This run uses the ASAP7 PDK with modified .lib files. The gates' delay, capacitance and power values were changed, so the results differ from those of the original ASAP7. The other PDK files (.lef, .gds, wire RC) are unchanged.

File: config.mk
export PLATFORM = asap7
export DESIGN_NAME = econet_tx_sequencer_flat
export DESIGN_NICKNAME = d
export VERILOG_FILES = /design/src/rtl/econet_tx_sequencer_if.sv /design/src/rtl/econet_tx_sequencer.sv /design/src/flat_wrapper.sv
export SDC_FILE = /design/constraint.sdc
export NUM_CORES = 1
export LEC_CHECK = 0
export ABC_AREA = 1
export BUFFER_PORTS_ARGS = -buffer_cell BUFx2_ASAP7_75t_R
export CAP_MARGIN = 20
export CORE_AREA = 1.2 1.2 13.2 13.4
export CORNER = WC
export DETAILED_ROUTE_END_ITERATION = 6
export DIE_AREA = 0 0 14.4 14.6
export SLEW_MARGIN = 40
export SYNTH_ARGS = -nofsm -noshare
export SYNTH_HDL_FRONTEND = slang
export SYNTH_SLANG_ARGS = --single-unit
export WC_NLDM_LIB_FILES = /design/modified/asap7sc7p5t_AO_RVT_SS_nldm_211120.lib /design/modified/asap7sc7p5t_INVBUF_RVT_SS_nldm_220122.lib /design/modified/asap7sc7p5t_OA_RVT_SS_nldm_211120.lib /design/modified/asap7sc7p5t_SIMPLE_RVT_SS_nldm_211120.lib /design/modified/asap7sc7p5t_SEQ_RVT_SS_nldm_220123.lib
File: constraint.sdc
# times in ps, capacitances in fF
create_clock -name mclk -period 880 [get_ports mclk]
set_clock_uncertainty 15 [all_clocks]
set_input_delay 176 -clock mclk [delete_from_list [all_inputs] [get_ports mclk]]
set_output_delay 176 -clock mclk [all_outputs]
set_load 2 [all_outputs]
File: src/rtl/econet_tx_sequencer_if.sv
// Frame-buffer read port and transmitter byte handshake of the Econet TX sequencer.
interface econet_tx_sequencer_if #(
  parameter int LEN_W = 11
);
  logic [LEN_W-1:0] buf_addr;
  logic [7:0]       buf_data;
  logic [7:0]       tx_data;
  logic             tx_data_available;
  logic             tx_data_consumed;
  logic             tx_eop;
  logic             tx_flag_fill;

  modport master (
    output buf_addr, tx_data, tx_data_available, tx_eop, tx_flag_fill,
    input  buf_data, tx_data_consumed
  );

  modport slave (
    input  buf_addr, tx_data, tx_data_available, tx_eop, tx_flag_fill,
    output buf_data, tx_data_consumed
  );
endinterface

File: src/rtl/econet_tx_sequencer.sv
// Econet frame-level transmit controller: line-quiet wait, flag preamble, byte
// streaming from a synchronous frame buffer, and bounded retry with exponential backoff.
module econet_tx_sequencer #(
  parameter int LEN_W           = 11,
  parameter int IDLE_CYCLES     = 128,
  parameter int PREAMBLE_CYCLES = 256,
  parameter int TAIL_CYCLES     = 64,
  parameter int MAX_RETRIES     = 3,
  parameter int BACKOFF_BASE    = 512
) (
  input  logic                  mclk,
  input  logic                  reset,
  input  logic                  start,
  input  logic [LEN_W-1:0]      frame_len,
  output logic                  busy,
  output logic                  done,
  output logic                  error,
  input  logic                  line_idle,
  input  logic                  line_abort,
  econet_tx_sequencer_if.master bus
);
  localparam int BO_MAX  = (MAX_RETRIES > 0) ? (BACKOFF_BASE << (MAX_RETRIES - 1)) : BACKOFF_BASE;
  localparam int M1      = (IDLE_CYCLES > PREAMBLE_CYCLES) ? IDLE_CYCLES : PREAMBLE_CYCLES;
  localparam int M2      = (TAIL_CYCLES > BO_MAX) ? TAIL_CYCLES : BO_MAX;
  localparam int CNT_MAX = (M1 > M2) ? M1 : M2;
  localparam int CNT_W   = $clog2(CNT_MAX + 1);
  localparam int RTY_W   = (MAX_RETRIES > 0) ? $clog2(MAX_RETRIES + 1) : 1;

  localparam logic [CNT_W-1:0] IDLE_LAST = CNT_W'(IDLE_CYCLES - 1);
  localparam logic [CNT_W-1:0] PRE_LAST  = CNT_W'(PREAMBLE_CYCLES - 1);
  localparam logic [CNT_W-1:0] TAIL_LAST = CNT_W'(TAIL_CYCLES - 1);
  localparam logic [CNT_W-1:0] BO_BASE   = CNT_W'(BACKOFF_BASE);
  localparam logic [RTY_W-1:0] MAX_RTY   = RTY_W'(MAX_RETRIES);

  typedef enum logic [2:0] {
    IDLE, WAIT_LINE, PREAMBLE, FETCH, LOAD, SEND, TAIL, BACKOFF
  } state_t;

  state_t           state_q, state_d;
  logic [LEN_W-1:0] len_q, len_d;
  logic [LEN_W-1:0] idx_q, idx_d;
  logic [CNT_W-1:0] cnt_q, cnt_d;
  logic [RTY_W-1:0] retry_q, retry_d;
  logic             busy_q, busy_d;
  logic             done_q, done_d;
  logic             error_q, error_d;
  logic [LEN_W-1:0] addr_q, addr_d;
  logic [7:0]       data_q, data_d;
  logic             avail_q, avail_d;
  logic             eop_q, eop_d;
  logic             flag_q, flag_d;
  logic [CNT_W-1:0] bo_last;
  logic             abortable;

  // retry_q already holds the 1-based retry number while in BACKOFF
  assign bo_last = (BO_BASE << (retry_q - RTY_W'(1))) - CNT_W'(1);

  always_comb begin
    state_d   = state_q;
    len_d     = len_q;
    idx_d     = idx_q;
    cnt_d     = cnt_q;
    retry_d   = retry_q;
    busy_d    = busy_q;
    done_d    = 1'b0;
    error_d   = 1'b0;
    addr_d    = addr_q;
    data_d    = data_q;
    avail_d   = avail_q;
    eop_d     = eop_q;
    flag_d    = flag_q;
    abortable = state_q inside {PREAMBLE, FETCH, LOAD, SEND, TAIL};

    if (line_abort && abortable) begin
      // abort outranks a same-cycle consume or the final tail cycle
      flag_d  = 1'b0;
      avail_d = 1'b0;
      eop_d   = 1'b0;
      idx_d   = '0;
      addr_d  = '0;
      cnt_d   = '0;
      if (retry_q < MAX_RTY) begin
        retry_d = retry_q + RTY_W'(1);
        state_d = BACKOFF;
      end else begin
        error_d = 1'b1;
        busy_d  = 1'b0;
        state_d = IDLE;
      end
    end else begin
      case (state_q)
        IDLE: begin
          if (start) begin
            len_d   = frame_len;
            retry_d = '0;
            idx_d   = '0;
            cnt_d   = '0;
            if (frame_len == '0) begin
              error_d = 1'b1;
            end else begin
              busy_d  = 1'b1;
              state_d = WAIT_LINE;
            end
          end
        end
        WAIT_LINE: begin
          if (!line_idle) begin
            cnt_d = '0;
          end else if (cnt_q == IDLE_LAST) begin
            cnt_d   = '0;
            flag_d  = 1'b1;
            state_d = PREAMBLE;
          end else begin
            cnt_d = cnt_q + CNT_W'(1);
          end
        end
        PREAMBLE: begin
          if (cnt_q == PRE_LAST) begin
            cnt_d   = '0;
            flag_d  = 1'b0;
            addr_d  = idx_q;
            state_d = FETCH;
          end else begin
            cnt_d = cnt_q + CNT_W'(1);
          end
        end
        FETCH: state_d = LOAD;
        LOAD: begin
          data_d  = bus.buf_data;
          avail_d = 1'b1;
          eop_d   = (idx_q == len_q - LEN_W'(1));
          state_d = SEND;
        end
        SEND: begin
          if (bus.tx_data_consumed) begin
            avail_d = 1'b0;
            eop_d   = 1'b0;
            if (eop_q) begin
              cnt_d   = '0;
              state_d = TAIL;
            end else begin
              idx_d   = idx_q + LEN_W'(1);
              addr_d  = idx_q + LEN_W'(1);
              state_d = FETCH;
            end
          end
        end
        TAIL: begin
          if (cnt_q == TAIL_LAST) begin
            cnt_d   = '0;
            done_d  = 1'b1;
            busy_d  = 1'b0;
            state_d = IDLE;
          end else begin
            cnt_d = cnt_q + CNT_W'(1);
          end
        end
        BACKOFF: begin
          if (cnt_q == bo_last) begin
            cnt_d   = '0;
            state_d = WAIT_LINE;
          end else begin
            cnt_d = cnt_q + CNT_W'(1);
          end
        end
        default: state_d = IDLE;
      endcase
    end
  end

  always_ff @(posedge mclk) begin
    if (reset) begin
      state_q <= IDLE;
      len_q   <= '0;
      idx_q   <= '0;
      cnt_q   <= '0;
      retry_q <= '0;
      busy_q  <= 1'b0;
      done_q  <= 1'b0;
      error_q <= 1'b0;
      addr_q  <= '0;
      data_q  <= '0;
      avail_q <= 1'b0;
      eop_q   <= 1'b0;
      flag_q  <= 1'b0;
    end else begin
      state_q <= state_d;
      len_q   <= len_d;
      idx_q   <= idx_d;
      cnt_q   <= cnt_d;
      retry_q <= retry_d;
      busy_q  <= busy_d;
      done_q  <= done_d;
      error_q <= error_d;
      addr_q  <= addr_d;
      data_q  <= data_d;
      avail_q <= avail_d;
      eop_q   <= eop_d;
      flag_q  <= flag_d;
    end
  end

  assign busy                  = busy_q;
  assign done                  = done_q;
  assign error                 = error_q;
  assign bus.buf_addr          = addr_q;
  assign bus.tx_data           = data_q;
  assign bus.tx_data_available = avail_q;
  assign bus.tx_eop            = eop_q;
  assign bus.tx_flag_fill      = flag_q;
endmodule

File: src/flat_wrapper.sv
// flat-port wrapper written by rule: the top's interface ports become plain ports
module econet_tx_sequencer_flat 
#(
  parameter int LEN_W           = 11,
  parameter int IDLE_CYCLES     = 128,
  parameter int PREAMBLE_CYCLES = 256,
  parameter int TAIL_CYCLES     = 64,
  parameter int MAX_RETRIES     = 3,
  parameter int BACKOFF_BASE    = 512
)
  (mclk, reset, start, frame_len, busy, done, error, line_idle, line_abort, bus_buf_addr, bus_tx_data, bus_tx_data_available, bus_tx_eop, bus_tx_flag_fill, bus_buf_data, bus_tx_data_consumed);
  econet_tx_sequencer_if #(.LEN_W(LEN_W)) bus_i ();
  input  logic mclk;
  input  logic reset;
  input  logic start;
  input  logic [LEN_W-1:0] frame_len;
  output logic busy;
  output logic done;
  output logic error;
  input  logic line_idle;
  input  logic line_abort;
  output wire logic [$bits(bus_i.buf_addr)-1:0] bus_buf_addr;
  output wire logic [$bits(bus_i.tx_data)-1:0] bus_tx_data;
  output wire logic [$bits(bus_i.tx_data_available)-1:0] bus_tx_data_available;
  output wire logic [$bits(bus_i.tx_eop)-1:0] bus_tx_eop;
  output wire logic [$bits(bus_i.tx_flag_fill)-1:0] bus_tx_flag_fill;
  input wire logic [$bits(bus_i.buf_data)-1:0] bus_buf_data;
  input wire logic [$bits(bus_i.tx_data_consumed)-1:0] bus_tx_data_consumed;
  assign bus_buf_addr = bus_i.buf_addr;
  assign bus_tx_data = bus_i.tx_data;
  assign bus_tx_data_available = bus_i.tx_data_available;
  assign bus_tx_eop = bus_i.tx_eop;
  assign bus_tx_flag_fill = bus_i.tx_flag_fill;
  assign bus_i.buf_data = bus_buf_data;
  assign bus_i.tx_data_consumed = bus_tx_data_consumed;
  econet_tx_sequencer #(.LEN_W(LEN_W), .IDLE_CYCLES(IDLE_CYCLES), .PREAMBLE_CYCLES(PREAMBLE_CYCLES), .TAIL_CYCLES(TAIL_CYCLES), .MAX_RETRIES(MAX_RETRIES), .BACKOFF_BASE(BACKOFF_BASE)) u_core (.mclk(mclk), .reset(reset), .start(start), .frame_len(frame_len), .busy(busy), .done(done), .error(error), .line_idle(line_idle), .line_abort(line_abort), .bus(bus_i));
endmodule
File: asap7_excerpts/config.mk
# Excerpt of asap7/config.mk
# A value set with ?= is a default, which the design's own settings replace.
export DONT_USE_CELLS          = *x1p*_ASAP7* *xp*_ASAP7*
export DONT_USE_CELLS          += SDF* ICG*
export IO_PLACER_H             ?= M4
export IO_PLACER_V             ?= M5
export PLACE_DENSITY ?= 0.60
export MIN_ROUTING_LAYER       ?= M2
export MIN_CLK_ROUTING_LAYER   ?= M4
export MAX_ROUTING_LAYER       ?= M7
File: asap7_excerpts/tech.lef
# Excerpt of asap7/lef/asap7_tech_1x_201209.lef
LAYER M2
  TYPE ROUTING ;
  DIRECTION HORIZONTAL ;
  WIDTH 0.018 ;
  PITCH 0.045 0.036 ;
END M2
LAYER M3
  TYPE ROUTING ;
  DIRECTION VERTICAL ;
  PITCH 0.036 ;
  WIDTH 0.018 ;
END M3
LAYER M4
  TYPE ROUTING ;
  DIRECTION HORIZONTAL ;
  PITCH 0.048 ;
  WIDTH 0.024 ;
END M4
LAYER M5
  TYPE ROUTING ;
  DIRECTION VERTICAL ;
  PITCH 0.048 ;
  WIDTH 0.024 ;
END M5
LAYER M6
  TYPE ROUTING ;
  DIRECTION HORIZONTAL ;
  PITCH 0.064 ;
  WIDTH 0.032 ;
END M6
LAYER M7
  TYPE ROUTING ;
  DIRECTION VERTICAL ;
  PITCH 0.064 ;
  WIDTH 0.032 ;
  TYPE ROUTING ;
  DIRECTION VERTICAL ;
END M7
# Excerpt of asap7/lef/asap7sc7p5t_28_R_1x_220121a.lef
SITE asap7sc7p5t
  CLASS CORE ;
  SIZE 0.054 BY 0.270 ;
END asap7sc7p5t
File: asap7_excerpts/setRC.tcl
# Excerpt of asap7/setRC.tcl
# kohm/um and fF/um, for estimates until the routed wires are extracted.
set_layer_rc -layer M2 -resistance 4.62311E-02 -capacitance 1.84542E-01
set_layer_rc -layer M3 -resistance 3.63251E-02 -capacitance 1.53955E-01
set_layer_rc -layer M4 -resistance 2.03083E-02 -capacitance 1.89434E-01
set_layer_rc -layer M5 -resistance 1.93005E-02 -capacitance 1.71593E-01
set_layer_rc -layer M6 -resistance 1.18619E-02 -capacitance 1.76146E-01
set_layer_rc -layer M7 -resistance 1.25311E-02 -capacitance 1.47030E-01
set_wire_rc -signal -resistance 3.23151E-02 -capacitance 1.73323E-01
set_wire_rc -clock -resistance 5.13971E-02 -capacitance 1.44549E-01
File: asap7_excerpts/modified/cells.lib
/* modified .lib (not the original values) */
/* An excerpt, not the whole library; the values are the modified ones that the flow read. It holds,
   for a selection of cell families, the type with the most instances after synthesis of the first
   run. Some cells of the worst setup path after synthesis of the first run are included. Delay
   tables are given for some arcs of that path, cut to the rows and columns near its slews and
   loads. Further tables are examples, with their first few index points only. Units and nominal
   conditions, the same in each file, are given once. Everything else is left out. */
/* /design/modified/asap7sc7p5t_AO_RVT_SS_nldm_211120.lib (modified) */
library (asap7sc7p5t_AO_RVT_SS_nldm_211120) {
  delay_model : table_lookup;
  capacitive_load_unit (1,ff);
  leakage_power_unit : "1pW";
  time_unit : "1ps";
  voltage_unit : "1V";
  input_threshold_pct_fall : 50;
  input_threshold_pct_rise : 50;
  nom_voltage : 0.63;
  output_threshold_pct_fall : 50;
  output_threshold_pct_rise : 50;
  slew_lower_threshold_pct_fall : 10;
  slew_lower_threshold_pct_rise : 10;
  slew_upper_threshold_pct_fall : 90;
  slew_upper_threshold_pct_rise : 90;
  lu_table_template (delay_template_7x7_x1) {
    variable_1 : input_net_transition;
    variable_2 : total_output_net_capacitance;
  }
  cell (AOI211x1_ASAP7_75t_R) {
    area : 0.17496;
    leakage_power () {
      value : 1856.82;
    }
    pin (Y) {
      direction : output;
      function : "(!A1 * !B * !C) + (!A2 * !B * !C)";
      timing () {
        related_pin : "A1";
        timing_sense : negative_unate;
        timing_type : combinational;
        cell_rise (delay_template_7x7_x1) {
          index_1 ("5, 10");
          index_2 ("0.72, 1.44, 2.88");
          values ( \
            "34.5664, 46.6352, 70.6714", \
            "37.0161, 49.0947, 73.1477" \
          );
        }
      }
    }
    pin (A1) {
      direction : input;
      capacitance : 1.08024;
      rise_capacitance : 1.07655;
      fall_capacitance : 1.08024;
    }
    pin (A2) {
      direction : input;
      capacitance : 1.19686;
      rise_capacitance : 1.18337;
      fall_capacitance : 1.19686;
    }
    pin (B) {
      direction : input;
      capacitance : 1.16456;
      rise_capacitance : 1.15216;
      fall_capacitance : 1.16456;
    }
    pin (C) {
      direction : input;
      capacitance : 1.28426;
      rise_capacitance : 1.28426;
      fall_capacitance : 1.28021;
    }
  }
}
/* /design/modified/asap7sc7p5t_INVBUF_RVT_SS_nldm_220122.lib (modified) */
library (asap7sc7p5t_INVBUF_RVT_SS_nldm_211120) {
  lu_table_template (delay_template_7x7_x1) {
    variable_1 : input_net_transition;
    variable_2 : total_output_net_capacitance;
  }
  cell (BUFx2_ASAP7_75t_R) {
    area : 0.0729;
    leakage_power () {
      value : 3206.03;
    }
    pin (Y) {
      direction : output;
      function : "A";
    }
    pin (A) {
      direction : input;
      capacitance : 0.56728;
      rise_capacitance : 0.56728;
      fall_capacitance : 0.56714;
    }
  }
  cell (BUFx6f_ASAP7_75t_R) {
    area : 0.1458;
    pin (Y) {
      direction : output;
      function : "A";
      timing () {
        related_pin : "A";
        timing_sense : positive_unate;
        timing_type : combinational;
        cell_rise (delay_template_7x7_x1) {
          index_1 ("20, 40");
          index_2 ("5.76, 11.52");
          values ( \
            "41.4866, 50.749", \
            "50.6121, 60.008" \
          );
        }
      }
    }
    pin (A) {
      direction : input;
      capacitance : 1.25355;
      rise_capacitance : 1.25355;
      fall_capacitance : 1.25218;
    }
  }
  cell (INVx1_ASAP7_75t_R) {
    area : 0.04374;
    leakage_power () {
      value : 961.735;
    }
    pin (Y) {
      direction : output;
      function : "!A";
    }
    pin (A) {
      direction : input;
      capacitance : 0.630855;
      rise_capacitance : 0.630855;
      fall_capacitance : 0.630142;
    }
  }
  cell (INVx4_ASAP7_75t_R) {
    area : 0.08748;
    pin (Y) {
      direction : output;
      function : "!A";
      timing () {
        related_pin : "A";
        timing_sense : negative_unate;
        timing_type : combinational;
        cell_fall (delay_template_7x7_x1) {
          index_1 ("80, 160");
          index_2 ("2.88, 5.76, 11.52");
          values ( \
            "21.7789, 29.3767, 40.812", \
            "29.2901, 39.8452, 55.81" \
          );
        }
      }
    }
    pin (A) {
      direction : input;
      capacitance : 2.36632;
      rise_capacitance : 2.36632;
      fall_capacitance : 2.36424;
    }
  }
}
/* /design/modified/asap7sc7p5t_OA_RVT_SS_nldm_211120.lib (modified) */
library (asap7sc7p5t_OA_RVT_SS_nldm_211120) {
  lu_table_template (delay_template_7x7_x1) {
    variable_1 : input_net_transition;
    variable_2 : total_output_net_capacitance;
  }
  power_lut_template (power_template_7x7_x1) {
    variable_1 : input_transition_time;
    variable_2 : total_output_net_capacitance;
  }
  cell (OA21x2_ASAP7_75t_R) {
    area : 0.10206;
    leakage_power () {
      value : 4666.92;
    }
    pin (Y) {
      direction : output;
      function : "(A1 * B) + (A2 * B)";
      timing () {
        related_pin : "A1";
        timing_sense : positive_unate;
        timing_type : combinational;
        cell_rise (delay_template_7x7_x1) {
          index_1 ("20, 40, 80");
          index_2 ("1.44, 2.88");
          values ( \
            "54.1783, 63.0833", \
            "64.252, 73.1258", \
            "80.2568, 89.3029" \
          );
        }
      }
      internal_power () {
        related_pin : "B";
        when : "(!A1 * A2)";
        rise_power (power_template_7x7_x1) {
          index_1 ("5, 10, 20");
          index_2 ("1.44, 2.88");
          values ( \
            "0.134901, 0.140827", \
            "0.133013, 0.138731", \
            "0.129826, 0.135003" \
          );
        }
      }
    }
    pin (A1) {
      direction : input;
      capacitance : 0.615606;
      rise_capacitance : 0.609997;
      fall_capacitance : 0.615606;
    }
    pin (A2) {
      direction : input;
      capacitance : 0.651509;
      rise_capacitance : 0.651509;
      fall_capacitance : 0.650574;
    }
    pin (B) {
      direction : input;
      capacitance : 0.63793;
      rise_capacitance : 0.63793;
      fall_capacitance : 0.630656;
    }
  }
}
/* /design/modified/asap7sc7p5t_SIMPLE_RVT_SS_nldm_211120.lib (modified) */
library (asap7sc7p5t_SIMPLE_RVT_SS_nldm_211120) {
  lu_table_template (delay_template_7x7_x1) {
    variable_1 : input_net_transition;
    variable_2 : total_output_net_capacitance;
  }
  power_lut_template (power_template_7x7_x1) {
    variable_1 : input_transition_time;
    variable_2 : total_output_net_capacitance;
  }
  cell (AND2x2_ASAP7_75t_R) {
    area : 0.08748;
    pin (Y) {
      direction : output;
      function : "(A * B)";
      timing () {
        related_pin : "B";
        timing_sense : positive_unate;
        timing_type : combinational;
        cell_rise (delay_template_7x7_x1) {
          index_1 ("10, 20, 40, 80");
          index_2 ("1.44, 2.88, 5.76");
          values ( \
            "37.0527, 44.1554, 56.6306", \
            "41.078, 48.1611, 60.68", \
            "48.9431, 55.9974, 68.4887", \
            "60.4608, 67.7233, 80.4543" \
          );
        }
      }
    }
    pin (A) {
      direction : input;
      capacitance : 0.460921;
      rise_capacitance : 0.460921;
      fall_capacitance : 0.450269;
    }
    pin (B) {
      direction : input;
      capacitance : 0.5051;
      rise_capacitance : 0.504585;
      fall_capacitance : 0.5051;
    }
  }
  cell (AND3x1_ASAP7_75t_R) {
    area : 0.08748;
    leakage_power () {
      value : 1703.81;
    }
    pin (Y) {
      direction : output;
      function : "(A * B * C)";
    }
    pin (A) {
      direction : input;
      capacitance : 0.565128;
      rise_capacitance : 0.563457;
      fall_capacitance : 0.565128;
    }
    pin (B) {
      direction : input;
      capacitance : 0.526467;
      rise_capacitance : 0.526467;
      fall_capacitance : 0.517044;
    }
    pin (C) {
      direction : input;
      capacitance : 0.525653;
      rise_capacitance : 0.525653;
      fall_capacitance : 0.514409;
    }
  }
  cell (NAND2x1_ASAP7_75t_R) {
    area : 0.08748;
    leakage_power () {
      value : 1703.23;
    }
    pin (Y) {
      direction : output;
      function : "(!A) + (!B)";
    }
    pin (A) {
      direction : input;
      capacitance : 0.860156;
      rise_capacitance : 0.860156;
      fall_capacitance : 0.829951;
    }
    pin (B) {
      direction : input;
      capacitance : 0.859733;
      rise_capacitance : 0.859647;
      fall_capacitance : 0.859733;
    }
  }
  cell (NAND2x2_ASAP7_75t_R) {
    area : 0.1458;
    pin (Y) {
      direction : output;
      function : "(!A) + (!B)";
      timing () {
        related_pin : "B";
        timing_sense : negative_unate;
        timing_type : combinational;
        cell_rise (delay_template_7x7_x1) {
          index_1 ("20, 40");
          index_2 ("2.88, 5.76");
          values ( \
            "29.6947, 42.3663", \
            "39.0423, 52.1199" \
          );
        }
      }
    }
    pin (A) {
      direction : input;
      capacitance : 1.66583;
      rise_capacitance : 1.66583;
      fall_capacitance : 1.60921;
    }
    pin (B) {
      direction : input;
      capacitance : 1.77718;
      rise_capacitance : 1.77718;
      fall_capacitance : 1.77504;
    }
  }
  cell (NOR2x1_ASAP7_75t_R) {
    area : 0.08748;
    leakage_power () {
      value : 2610.38;
    }
    pin (Y) {
      direction : output;
      function : "(!A * !B)";
      internal_power () {
        related_pin : "B";
        rise_power (power_template_7x7_x1) {
          index_1 ("5, 10");
          index_2 ("0.72, 1.44, 2.88");
          values ( \
            "0.0931128, 0.0944679, 0.095212", \
            "0.0906162, 0.0922418, 0.0936016" \
          );
        }
      }
    }
    pin (A) {
      direction : input;
      capacitance : 0.987215;
      rise_capacitance : 0.958747;
      fall_capacitance : 0.987215;
    }
    pin (B) {
      direction : input;
      capacitance : 1.00344;
      rise_capacitance : 1.00344;
      fall_capacitance : 1.00163;
    }
  }
  cell (NOR2x2_ASAP7_75t_R) {
    area : 0.1458;
    pin (Y) {
      direction : output;
      function : "(!A * !B)";
      timing () {
        related_pin : "B";
        timing_sense : negative_unate;
        timing_type : combinational;
        cell_rise (delay_template_7x7_x1) {
          index_1 ("10, 20, 40");
          index_2 ("2.88, 5.76");
          values ( \
            "17.6556, 26.5297", \
            "20.4063, 29.2776", \
            "25.723, 35.2877" \
          );
        }
      }
    }
    pin (A) {
      direction : input;
      capacitance : 1.90064;
      rise_capacitance : 1.84647;
      fall_capacitance : 1.90064;
    }
    pin (B) {
      direction : input;
      capacitance : 2.02358;
      rise_capacitance : 2.02358;
      fall_capacitance : 2.02094;
    }
  }
  cell (OR3x1_ASAP7_75t_R) {
    area : 0.08748;
    leakage_power () {
      value : 1333.93;
    }
    pin (Y) {
      direction : output;
      function : "(A) + (B) + (C)";
      timing () {
        related_pin : "A";
        timing_sense : positive_unate;
        timing_type : combinational;
        cell_rise (delay_template_7x7_x1) {
          index_1 ("5, 10, 20");
          index_2 ("0.72, 1.44");
          values ( \
            "26.3736, 33.0549", \
            "28.7645, 35.4788", \
            "33.5327, 40.2113" \
          );
        }
      }
    }
    pin (A) {
      direction : input;
      capacitance : 0.713933;
      rise_capacitance : 0.713933;
      fall_capacitance : 0.712971;
    }
    pin (B) {
      direction : input;
      capacitance : 0.664174;
      rise_capacitance : 0.655602;
      fall_capacitance : 0.664174;
    }
    pin (C) {
      direction : input;
      capacitance : 0.664851;
      rise_capacitance : 0.653237;
      fall_capacitance : 0.664851;
    }
  }
  cell (XOR2x2_ASAP7_75t_R) {
    area : 0.16038;
    leakage_power () {
      value : 4410.65;
    }
    pin (Y) {
      direction : output;
      function : "(A * !B) + (!A * B)";
      timing () {
        related_pin : "A";
        timing_sense : positive_unate;
        timing_type : combinational;
        when : "!B";
        cell_rise (delay_template_7x7_x1) {
          index_1 ("5, 10");
          index_2 ("1.44, 2.88");
          values ( \
            "31.1007, 36.8492", \
            "32.4721, 38.2083" \
          );
        }
      }
    }
    pin (A) {
      direction : input;
      capacitance : 0.982816;
      rise_capacitance : 0.908868;
      fall_capacitance : 0.982816;
    }
    pin (B) {
      direction : input;
      capacitance : 1.04534;
      rise_capacitance : 1.04534;
      fall_capacitance : 1.03606;
    }
  }
}
/* /design/modified/asap7sc7p5t_SEQ_RVT_SS_nldm_220123.lib (modified) */
library (asap7sc7p5t_SEQ_RVT_SS_nldm_220123) {
  lu_table_template (delay_template_7x7) {
    variable_1 : input_net_transition;
    variable_2 : total_output_net_capacitance;
  }
  power_lut_template (passive_power_template_7x1) {
    variable_1 : input_transition_time;
  }
  cell (DFFHQNx1_ASAP7_75t_R) {
    area : 0.2916;
    leakage_power () {
      value : 6233.52;
    }
    pin (QN) {
      direction : output;
      function : "IQN";
      timing () {
        related_pin : "CLK";
        timing_sense : non_unate;
        timing_type : rising_edge;
        cell_rise (delay_template_7x7) {
          index_1 ("5, 10");
          index_2 ("5.76, 11.52");
          values ( \
            "128.885, 173.344", \
            "130.996, 175.458" \
          );
        }
      }
    }
    pin (CLK) {
      direction : input;
      capacitance : 0.41984;
      rise_capacitance : 0.419773;
      fall_capacitance : 0.41984;
      internal_power () {
        when : "(!D * !QN)";
        fall_power (passive_power_template_7x1) {
          index_1 ("5, 10");
          values ( \
            "0.370068, 0.368343" \
          );
        }
      }
    }
    pin (D) {
      direction : input;
      capacitance : 0.493242;
      rise_capacitance : 0.493242;
      fall_capacitance : 0.487538;
    }
    ff (IQN,IQNN) {
      clocked_on : "CLK";
      next_state : "!D";
    }
  }
}
The following results are with the modified .lib, not the original.
# [The excerpt's cells in the synthesized netlist of the first run]
[synth_cells_by_type] cell="NOR2x1" count=121 area_um2=10.585
[synth_cells_by_type] cell="INVx1" count=105 area_um2=4.593
[synth_cells_by_type] cell="DFFHQNx1" count=64 area_um2=18.662
[synth_cells_by_type] cell="OA21x2" count=57 area_um2=5.817
[synth_cells_by_type] cell="NAND2x1" count=39 area_um2=3.412
[synth_cells_by_type] cell="XOR2x2" count=30 area_um2=4.811
[synth_cells_by_type] cell="AND3x1" count=21 area_um2=1.837
[synth_cells_by_type] cell="NOR2x2" count=12 area_um2=1.750
[synth_cells_by_type] cell="AND2x2" count=10 area_um2=0.875
[synth_cells_by_type] cell="OR3x1" count=10 area_um2=0.875
[synth_cells_by_type] cell="BUFx2" count=9 area_um2=0.656
[synth_cells_by_type] cell="NAND2x2" count=6 area_um2=0.875
[synth_cells_by_type] cell="AOI211x1" count=4 area_um2=0.700
[synth_cells_by_type] cell="BUFx6f" count=2 area_um2=0.292
[synth_cells_by_type] cell="INVx4" count=1 area_um2=0.087
[synth_cells_by_type] cell="types not in the excerpt (17)" count=58 area_um2=7.640
[synth_cells_by_type] cell="total" count=549 area_um2=63.467

# [Slew, load and delay along the worst setup path after synthesis of the first run]
# No wires, ideal clock.
[synth_launch] kind="register -> register" launch_clk_at_ps=0.0
[synth_path_arcs] cell="DFFHQNx1" pins="CLK->QN" edge_in_out="rise->rise" in_slew_ps=0.0 fanout=7 output_load_fF=6.33 arc_delay_ps=131.2
[synth_path_arcs] cell="INVx4" pins="A->Y" edge_in_out="rise->fall" in_slew_ps=122.7 fanout=5 output_load_fF=5.90 arc_delay_ps=35.3
[synth_path_arcs] cell="NAND2x2" pins="B->Y" edge_in_out="fall->rise" in_slew_ps=39.1 fanout=3 output_load_fF=3.82 arc_delay_ps=42.9
[synth_path_arcs] cell="NOR2x2" pins="B->Y" edge_in_out="rise->fall" in_slew_ps=71.2 fanout=9 output_load_fF=10.42 arc_delay_ps=54.1
[synth_path_arcs] cell="INVx5" pins="A->Y" edge_in_out="fall->rise" in_slew_ps=62.5 fanout=10 output_load_fF=9.02 arc_delay_ps=32.3
[synth_path_arcs] cell="NOR2x2" pins="B->Y" edge_in_out="rise->fall" in_slew_ps=39.3 fanout=4 output_load_fF=4.22 arc_delay_ps=28.0
[synth_path_arcs] cell="OA21x2" pins="A1->Y" edge_in_out="fall->fall" in_slew_ps=29.1 fanout=1 output_load_fF=2.02 arc_delay_ps=68.0
[synth_path_arcs] cell="NOR2x2" pins="B->Y" edge_in_out="fall->rise" in_slew_ps=32.5 fanout=3 output_load_fF=4.33 arc_delay_ps=28.4
[synth_path_arcs] cell="BUFx6f" pins="A->Y" edge_in_out="rise->rise" in_slew_ps=39.6 fanout=10 output_load_fF=6.20 arc_delay_ps=51.2
[synth_path_arcs] cell="OA21x2" pins="A1->Y" edge_in_out="rise->rise" in_slew_ps=30.0 fanout=1 output_load_fF=0.50 arc_delay_ps=53.4
[synth_path_arcs] cell="AND2x2" pins="B->Y" edge_in_out="rise->rise" in_slew_ps=21.0 fanout=1 output_load_fF=0.49 arc_delay_ps=36.8
[synth_capture] arrival_time_ps=561.7 required_time_ps=831.3 slack_ps=269.6

The following results are with the modified .lib, not the original.
==> out/summary.md, run 1 <==
• 0 ps — final total negative setup slack
• 159 ps — post-route worst setup slack
• 1390 MHz — highest achievable clock rate
• 441 um — Routed M3 length
• 49 — count of input and output buffers
• in2reg — worst hold-check path type
• NOR2x1_ASAP7_75t_R — most common cell in the synthesized netlist
• 828 um — Post-DP HPWL
• 0 — count of hold-fix buffers inserted at cts
• 3918 — vias in the first global route
• 1.06 mm — WL final
• 1 — number of warnings printed during yosys synthesis
• 0.128 — Clock Power Share
• DFFHQNx1_ASAP7_75t_R — area leader, netlist
• 0.0661 — GRT Resource Usage Total
• 32 — Cell variety after synth
• 0.165 mW — cell internal pwr
• 2 — Clock Tree Buf Depth
• 0.116 um2 — Post-Syn Area per Cell
• reg2reg — type of the worst setup path
• 0.492 — final design utilization
• 0.00101 V — worst voltage drop across the vdd grid
• 59 — initial detailed-routing violation count
• reset — Worst Min Path Start
• 9 — number of CTS-inserted buffers
• 0.542 — Placer Congestion
• 43 ps — Worst-path clk slew
• 134 ps — insertion delay of the later-clocked pin in the worst-skew pair
• 21 — critical path peak fanout
• 69.8 um2 — post-route design area
• 1470 nW — static leakage power
• 44 — number of rows in the core area
• u_core.state_q[2] — Worst R2R Start
• 0 — max-cap check violation count
• 68.2 um2 — instance area after placement
• no — setup repair after global routing missed its margin
• completed — status
• 0.575 — Comb pwr share
• 0 — number of design rule violations left after detail routing
• 63.5 um2 — summed instance area of the synthesized netlist
• 0 — Final Setup Violations
• 0 — proportion of synthesized flip-flops having asynchronous set or reset
• 1.54 um — routed length per placed instance
• flip-flop — critical path endpoint category
• 50 — Top Ports
• 574 — Synthesized Nets
• 3974 — total number of vias
• 0.482 — switching part of the total power
• DFFHQNx1_ASAP7_75t_R — Primary FF master, synth
• NOR2x1_ASAP7_75t_R, INVx1_ASAP7_75t_R, DFFHQNx1_ASAP7_75t_R — most used standard cells in the synthesized netlist
• 623 — Total Nets Final
• 23 — pin count of the biggest net entering global routing
• 0.346 — fraction of layout cells with a size suffix above 1
• DFFHQNx1_ASAP7_75t_R, NOR2x1_ASAP7_75t_R, OA21x2_ASAP7_75t_R — most area-consuming cells after synthesis
• 0 — Final ANT Viol Nets
• 763 — number of fill cells
• 210 um2 — Die Footprint
• 0.297 — sequential power share
• 0 — final-report hold violation count
• 159 ps — Worst Tran Pin Value
• 37.8 um2 — area taken by multi-input logic gates
• 9.92% — area growth from synthesis to layout
• 0.294 — share of Yosys cell area claimed by the top area cell type
• 14.6 um — chip height
• 0.155 mW — switching pwr
• u_core.busy — terminating pin of the worst hold path
• 18.7 um2 — combined flip-flop and latch cell area
• 0.294 — share of synthesized area occupied by flip-flops and latches
• BUFx4_ASAP7_75t_R — cell at the root of the clock tree
• 5.77 — drt via density
• 0.448 — initial core utilization
• 0 — number of diodes
• u_core.bus.buf_addr[9] — Reg-to-Reg End
• 1.79 mm — first-pass GRT wire length
• 815 ps — arrival time of data at the critical path endpoint
• 0 — Remaining Overflow, GRT
• 721 ps — clock period minus worst slack
• 974 ps — Req. time, crit path
• 159 ps — Register-to-Register Setup Slack
• 0 — Final Slew Violations
• 0.504 — headroom to the max-slew limit
• 2 — Min-Delay Path Depth
• 0 — number of setup buffers added after CTS
• 69 um — routed length on M4
• done — CTS tree
• 4600 mW/mm2 — Power Dens Cells
• flip-flop — sort of element at the start of the critical path
• 3 — H-Tree Level Count
• 169 ps — Setup Slack @ Placement
• 516 um — M2 WL
• 0.820 — period utilisation layout
• 64 — Synth Register Bits
• 142 um2 — area of the core
• 64 — clock sink count
• 14.4 um — width of the die
• 10 — R2R cell count
• 0 — number of cells upsized or downsized after cts
• 0.321 mW — post-layout total power
• 4 — DRT Pass-1 Iters
• 549 — number of instances in the synthesized netlist
cells in the final DEF (no fill, tap or decap), types with 10 or more instances in the layout:
cell                  instances
NOR2x1_ASAP7_75t_R          121
INVx1_ASAP7_75t_R           104
DFFHQNx1_ASAP7_75t_R         64
OA21x2_ASAP7_75t_R           57
BUFx2_ASAP7_75t_R            55
NAND2x1_ASAP7_75t_R          39
XOR2x2_ASAP7_75t_R           30
AND3x1_ASAP7_75t_R           21
NOR3x1_ASAP7_75t_R           18
NOR2x2_ASAP7_75t_R           12
AND2x2_ASAP7_75t_R           10
OR3x1_ASAP7_75t_R            10
final cells by class:
class                           instances  area share
Multi-Input combinational cell        355       0.543
Sequential cell                        64       0.268
Inverter                              114      0.0746
Timing Repair Buffer                   54      0.0568
Tap cell                               88      0.0368
Clock buffer                           14      0.0217
registers in the layout (all words and copies together) (netlist names):
signal                        count
u_core.busy                       1
u_core.bus.buf_addr              11
u_core.done                       1
u_core.bus.tx_data                8
u_core.bus.tx_flag_fill           1
u_core.state_q                    3
u_core.bus.tx_eop                 1
u_core.len_q                     11
u_core.bus.tx_data_available      1
u_core.idx_q                     11
u_core.cnt_q                     12
u_core.retry_q                    2
u_core.error                      1
power groups by stage:
stage	Sequential, mW	Combinational (mW)	Clock (mW)
after CTS	0.0956	0.187	0.0420
after floorplan	0.0939	0.174	0
after global placement	0.0978	0.184	0
after global routing	0.0968	0.197	0.0448
final	0.0954	0.185	0.0410
after detailed placement	0.0982	0.186	0
stage by stage:
step	hold slack [ps]	instances
floorplan	97.5	549
global placement	105	672
detailed placement	105	675
CTS	77.4	689
global route	73.3	689
finish	82.6	689
routing by layer:
layer,vias up,GRT usage,part of all wire
M7,-,0,0
M3,121,0.114,0.42
M4,29,0.0238,0.065
M1,1765,-,-
M6,0,0,0
M5,0,0.0256,0.029
M2,2059,0.161,0.49
worst max-delay path, stage by stage, from the launching register on:
cell and delay [ps]:
DFFHQNx1_ASAP7_75t_R 155, INVx4_ASAP7_75t_R 39, NAND2x2_ASAP7_75t_R 47, NOR2x2_ASAP7_75t_R 75, INVx5_ASAP7_75t_R 47, NOR2x2_ASAP7_75t_R 36, OA21x2_ASAP7_75t_R 72, NOR2x2_ASAP7_75t_R 69
OA21x2_ASAP7_75t_R 92, INVx1_ASAP7_75t_R 21, NOR2x2_ASAP7_75t_R 16
kinds of logic (layout without fill, tap and decap cells):
| group | Yosys count | count (layout) | synth area share |
|---|---|---|---|
| AO/OA/AOI/OAI | 76 | 76 | 0.130 |
| flip-flops | 64 | 64 | 0.294 |
| AND/OR/NAND/NOR | 245 | 245 | 0.380 |
| XOR/XNOR | 34 | 34 | 0.0859 |
| buffers and inverters | 130 | 182 | 0.110 |
worst max-delay path by stage:
stage | start | endpoint | slack [ps] | cells after the start
CTS | u_core.state_q[2] | u_core.bus.buf_addr[8] | 162 | 10
detailed placement | u_core.state_q[2] | u_core.bus.buf_addr[8] | 169 | 10
global route | u_core.state_q[2] | u_core.bus.buf_addr[9] | 130 | 10
global placement | u_core.state_q[2] | u_core.bus.buf_addr[4] | 183 | 9
floorplan | u_core.state_q[2] | u_core.bus.buf_addr[4] | 270 | 10
finish | u_core.state_q[2] | u_core.bus.buf_addr[9] | 159 | 10
Power figures use the tool's default switching activity.
==> run 2, diff against run 1 <==
==> constraint.sdc (replaced) <==
# times in ps, capacitances in fF
create_clock -name mclk -period 695 [get_ports mclk]
set_clock_uncertainty 15 [all_clocks]
set_input_delay 139 -clock mclk [delete_from_list [all_inputs] [get_ports mclk]]
set_output_delay 139 -clock mclk [all_outputs]
set_load 2 [all_outputs]
The following results are with the modified .lib, not the original.
==> run 2 against run 1 <==
Net effect:
- register-to-register slack worse by 110 ps
- count of clock-buffer cells in the layout stayed put
- non-clock buffer count grew 5
- cell count increased by 0.73%
- power increased by 27%
- die area unchanged
- critical path type unchanged
- sequential share of layout area decreased by 0.15 points
==> out/summary.md, run 2 (synthesized netlist as in run 1, its figures left out) <==
• 210 um2 — Die Footprint, unchanged
• DFFHQNx1_ASAP7_75t_R — crit path max-delay cell type
• 0 — number of diodes, unchanged
• 12 — number of flip-flops in the largest register, unchanged
• 650 ps — clock period minus worst slack, -71.1 ps
• 1.72 mm — first-pass GRT wire length, -3.9%
• 47.2 ps — Final Hold Slack, -35.4 ps
• flip-flop — sort of element at the start of the critical path
• 14.6 um — chip height, unchanged
• done — CTS tree
• 0 ps — final total negative setup slack, unchanged
• flip-flop — critical path endpoint category
• in2reg — worst hold-check path type
• 142 um2 — area of the core, unchanged
• 0 — max-cap check violation count, unchanged
• 2 — Clock Tree Buf Depth, unchanged
• 744 ps — arrival time of data at the critical path endpoint, -71 ps
• 23 — pin count of the biggest net entering global routing, unchanged
• reg2reg — type of the worst setup path
• 5800 mW/mm2 — Power Dens Cells, +26%
• 0 — final-report hold violation count, unchanged
• 5.79 — drt via density, +0.43%
• 0.492 — headroom to the max-slew limit, -0.0119
• 3 — H-Tree Level Count, unchanged
• completed — status
• no — setup repair after global routing missed its margin
• 0 — number of setup buffers added after CTS, unchanged
• 9 — number of CTS-inserted buffers, unchanged
• 694 — non-filler cells, final, +0.73%
• 0 — Final Slew Violations, unchanged
• 822 um — Post-DP HPWL, -0.70%
• BUFx4_ASAP7_75t_R — cell at the root of the clock tree
• 64 — clock sink count, unchanged
• 1480 nW — static leakage power, +0.90%
• INVx1 -> NOR2x1 -> AND3x1 -> BUFx3 -> BUFx2 -> BUFx3 -> OA21x2 -> OA21x2 — list of cells traversed by the critical path
• 0 — count of hold-fix buffers inserted at cts, unchanged
• 41 ps — Worst-path clk slew, about the same
• 163 ps — Worst Tran Pin Value, +3.80 ps
• 0 — number of cells upsized or downsized after cts, unchanged
• 0.448 — initial core utilization, unchanged
• 57 — initial detailed-routing violation count, -3.4%
• 789 ps — Req. time, crit path, -185 ps
• 0.495 — final design utilization, +0.00278
• 2 — DRT Pass-1 Iters, -2
• 44.9 ps — post-route worst setup slack, -114 ps
• 0.0629 — GRT Resource Usage Total, -0.00321
• 131 ps — insertion delay of the later-clocked pin in the worst-skew pair, -2 ps
• 23.7 ps — Setup Slack @ Placement, -146 ps
• 0 — Remaining Overflow, GRT, unchanged
• 1.49 um — routed length per placed instance, -3.2%
• 3863 — vias in the first global route, -1.4%
• 0.535 — Placer Congestion, -1.4%
• 0.00124 V — worst voltage drop across the vdd grid, +22%
• 0 — Final ANT Viol Nets, unchanged
• 0.353 — fraction of layout cells with a size suffix above 1, +0.00705
• 4020 — total number of vias, +1.2%
• 0 — Final Setup Violations, unchanged
• 0 — number of design rule violations left after detail routing, unchanged
• u_core.cnt_q — largest reg by FF count
• 1540 MHz — highest achievable clock rate, +11%
• 44 — number of rows in the core area, unchanged
• 680 — cell count after placement, +0.74%
• buffers and inverters — kind of cell adding the most delay to the critical path
• 50 — Top Ports, unchanged
• 628 — Total Nets Final, +0.80%
• 49 — count of input and output buffers, unchanged
• 4 — total buffers and inverters traversed by the critical path, +1
• 1.03 mm — WL final, -2.5%
• NOR2x1_ASAP7_75t_R — leading cell type in the layout, fill and taps excluded
• NOR2x1_ASAP7_75t_R, INVx1_ASAP7_75t_R, DFFHQNx1_ASAP7_75t_R, BUFx2_ASAP7_75t_R, OA21x2_ASAP7_75t_R — leading cell types in the layout, fill and taps excluded
• 14.4 um — width of the die, unchanged
• 10.5% — area growth from synthesis to layout
• 0.935 — period utilisation layout, +0.116
• 787 — number of fill cells, +3.1%
• 6 — critical path peak fanout, -71%
• 134 ps — longest individual stage delay on the worst path, -20 ps
-- run 2: worst paths after layout --
path,start,to,slack [ps],cells after the start
hold reg to reg,u_core.busy,u_core.busy,105,3
setup reg to reg,u_core.state_q[1],u_core.len_q[9],45,8
hold / removal,reset,u_core.busy,47,2
setup / recovery,u_core.state_q[1],u_core.len_q[9],45,8
-- run 2: cell type report --
type | instances | area (um2) | area share
Multi-Input combinational cell | 355 | 37.8 | 0.539
Sequential cell | 64 | 18.7 | 0.266
Tap cell | 88 | 2.57 | 0.0366
Timing Repair Buffer | 59 | 4.34 | 0.0619
Inverter | 114 | 5.22 | 0.0744
Clock buffer | 14 | 1.52 | 0.0216
-- run 2: per-stage QoR --
| stage | power [mW] | area, um2 |
|---|---|---|
| after detailed placement | 0.360 | 68.6 |
| final | 0.407 | 70.2 |
| after global placement | 0.357 | 68.4 |
| after CTS | 0.412 | 70.1 |
| after global routing | 0.429 | 70.2 |
| after floorplan | 0.338 | 63.5 |
-- run 2: routing by layer --
layer  up-vias  global-route usage  routed length, um
M5           0              0.0235                 30
M7           -                   0                  0
M4          24              0.0240                 76
M6           0                   0                  0
M2        2107               0.147                484
M1        1775                   -                  -
M3         114               0.113                441
-- run 2: where the power goes --
group / internal (mW) / switching [mW] / leakage, nW
logic: 0.0868 / 0.149 / 1100
clock network: 0.0238 / 0.0280 / 42.9
registers: 0.0989 / 0.0194 / 333
total: 0.210 / 0.196 / 1480
==> run 3, diff against run 2 <==
--- a/config.mk
+++ b/config.mk
@@ -8,10 +8,11 @@
 export ABC_AREA = 1
 export BUFFER_PORTS_ARGS = -buffer_cell BUFx2_ASAP7_75t_R
 export CAP_MARGIN = 20
-export CORE_AREA = 1.2 1.2 13.2 13.4
+export CORE_AREA = 1.2 1.2 11.6 11.8
 export CORNER = WC
 export DETAILED_ROUTE_END_ITERATION = 6
-export DIE_AREA = 0 0 14.4 14.6
+export DIE_AREA = 0 0 12.8 13
+export PLACE_DENSITY = 0.82
 export SLEW_MARGIN = 40
 export SYNTH_ARGS = -nofsm -noshare
 export SYNTH_HDL_FRONTEND = slang
The following results are with the modified .lib, not the original.
==> run 3 against run 2 <==
Net effect:
- hold slack got worse by 21 ps
- die area fell by 21%
- first-iteration DRC count rose by 21%
- sequential power barely moved
- critical path type unchanged
- cell area fell by 0.60%
- critical path depth did not move
- combinational power barely moved
==> out/summary.md, run 3 (synthesized netlist as in run 1, its figures left out) <==
• 23 — pin count of the biggest net entering global routing, unchanged
• NOR2x1_ASAP7_75t_R, INVx1_ASAP7_75t_R, BUFx2_ASAP7_75t_R, DFFHQNx1_ASAP7_75t_R, OA21x2_ASAP7_75t_R — leading cell types in the layout, fill and taps excluded
• 802 um — Post-DP HPWL, -2.5%
• 21 — critical path peak fanout, +15
• 0.120 — Clock Power Share, -0.007
• 5800 mW/mm2 — Power Dens Cells, about the same
• 1470 nW — static leakage power, -0.40%
• 0.565 — Placer Congestion, +5.6%
• 68.3 um2 — instance area after placement, -0.53%
• 988 um — WL final, -4.3%
• flip-flop — critical path endpoint category
• 0.206 mW — cell internal pwr, -1.9%
• 0.600 — initial core utilization, +0.152
• no — setup repair after global routing missed its margin
• 142 ps — insertion delay of the later-clocked pin in the worst-skew pair, +11 ps
• 68 ps — Worst-path clk slew, +26 ps
• 3 — H-Tree Level Count, unchanged
• 0.00206 V — worst voltage drop across the vdd grid, +66%
• 155 ps — Worst Tran Pin Value, -7.20 ps
• 106 um2 — area of the core, -25%
• 9.88% — area growth from synthesis to layout
• 49 — count of input and output buffers, unchanged
• 0.198 mW — switching pwr, +0.72%
• 0 — Final Setup Violations, unchanged
• completed — status
• 64 — clock sink count, unchanged
• 1.45 um — routed length per placed instance, -2.7%
• 69 — initial detailed-routing violation count, +21%
• 0 — count of hold-fix buffers inserted at cts, unchanged
• 0 — Final ANT Viol Nets, unchanged
• 0 — final-report hold violation count, unchanged
• 8 — R2R cell count, unchanged
• 0 — number of diodes, unchanged
• 0.353 — fraction of layout cells with a size suffix above 1, -0.000582
• 0.659 — final design utilization, +0.164
• 12 — number of flip-flops in the largest register, unchanged
• 38 — number of rows in the core area, -14%
• 4067 — total number of vias, +1.2%
• 0.514 — headroom to the max-slew limit, +0.0225
• 798 ps — Req. time, crit path, +9 ps
• 0 ps — final total negative setup slack, unchanged
• NOR2x1_ASAP7_75t_R — leading cell type in the layout, fill and taps excluded
• 50 — Top Ports, unchanged
• 0 — number of setup buffers added after CTS, unchanged
• 1540 MHz — highest achievable clock rate, +0.20%
• 649 ps — clock period minus worst slack, -1.27 ps
• 18.7 um2 — combined flip-flop and latch cell area, unchanged
• BUFx2_ASAP7_75t_R — cell at the root of the clock tree
• 618 — number of fill cells, -21%
• 751 ps — arrival time of data at the critical path endpoint, +8 ps
• 0 — number of cells upsized or downsized after cts, unchanged
• 0 — Remaining Overflow, GRT, unchanged
• 683 — non-filler cells, final, -1.6%
• done — CTS tree
• 667 — cell count after placement, -1.9%
• 12.8 um — width of the die, -11%
• 1.69 mm — first-pass GRT wire length, -1.6%
• 0.488 — switching part of the total power, +0.00657
• u_core.cnt_q — largest reg by FF count
• 69.7 um2 — post-route design area, -0.60%
• 0.934 — period utilisation layout, -0.00183
• 0.586 — Comb pwr share, +0.005
• 0 — number of design rule violations left after detail routing, unchanged
• 4 — DRT Pass-1 Iters, +2
• 46.2 ps — post-route worst setup slack, +1.27 ps
• 65.1 ps — Setup Slack @ Placement, +41.4 ps
• reg2reg — type of the worst setup path
• 3880 — vias in the first global route, +0.44%
• 9 — number of CTS-inserted buffers, unchanged
• 627 — Total Nets Final, -0.16%
• 2 — Clock Tree Buf Depth, unchanged
• 0 — Final Slew Violations, unchanged
• 37.8 um2 — area taken by multi-input logic gates, unchanged
• 0 — max-cap check violation count, unchanged
• 2 — Min-Delay Path Depth, unchanged
• 13 um — chip height, -11%
• in2reg — worst hold-check path type
• 5.95 — drt via density, +2.8%
• 0.294 — sequential power share, +0.003
• 0.0763 — GRT Resource Usage Total, +0.0134
• 166 um2 — Die Footprint, -21%
• flip-flop — sort of element at the start of the critical path
run 3: final cells by class:
class | instances | area share
multi-input cells | 355 | 0.543
repair buffers | 58 | 0.0621
inverters | 114 | 0.0746
flip-flops and latches | 64 | 0.268
clock inverters | 2 | 0.00209
clock buffers | 14 | 0.0190
well taps | 76 | 0.0318
run 3: per-stage QoR:
| stage | power [mW] | hold slack (ps) |
|---|---|---|
| 4_1_cts | 0.406 | 24.4 |
| 5_1_grt | 0.424 | 13.9 |
| 3_3_place_gp | 0.354 | 104 |
| 2_1_floorplan | 0.338 | 97.5 |
| 3_5_place_dp | 0.359 | 102 |
| 6_report | 0.405 | 26.3 |
run 3: worst paths after layout:
path | startpoint | endpoint | slack [ps]
hold reg to reg | u_core.busy | u_core.busy | 101
hold / removal | reset | u_core.busy | 26
setup reg to reg | u_core.state_q[1] | u_core.bus.buf_addr[4] | 46
setup / recovery | u_core.state_q[1] | u_core.bus.buf_addr[4] | 46
run 3: power groups by stage:
stage / clock network (mW) / logic, mW / registers (mW)
after floorplan: 0 / 0.220 / 0.119
after global placement: 0 / 0.233 / 0.122
after detailed placement: 0 / 0.237 / 0.122
after CTS: 0.0490 / 0.238 / 0.119
after global routing: 0.0521 / 0.251 / 0.121
final: 0.0487 / 0.237 / 0.119
run 3: layer usage:
layer | GRT usage | wire length (um) | part of all wire
M5 | 0.0204 | 21 | 0.021
M6 | 0 | 0 | 0
M7 | 0 | 0 | 0
M4 | 0.0298 | 89 | 0.090
M2 | 0.181 | 424 | 0.43
M3 | 0.142 | 453 | 0.46
run 3: critical path, cell delays in order, from the launching register on:
cell	delay, ps
DFFHQNx1_ASAP7_75t_R	144
NAND2x2_ASAP7_75t_R	68
NOR2x2_ASAP7_75t_R	52
INVx5_ASAP7_75t_R	39
NOR2x2_ASAP7_75t_R	32
OA21x2_ASAP7_75t_R	70
NOR2x2_ASAP7_75t_R	68
OA21x2_ASAP7_75t_R	91
AND2x2_ASAP7_75t_R	40
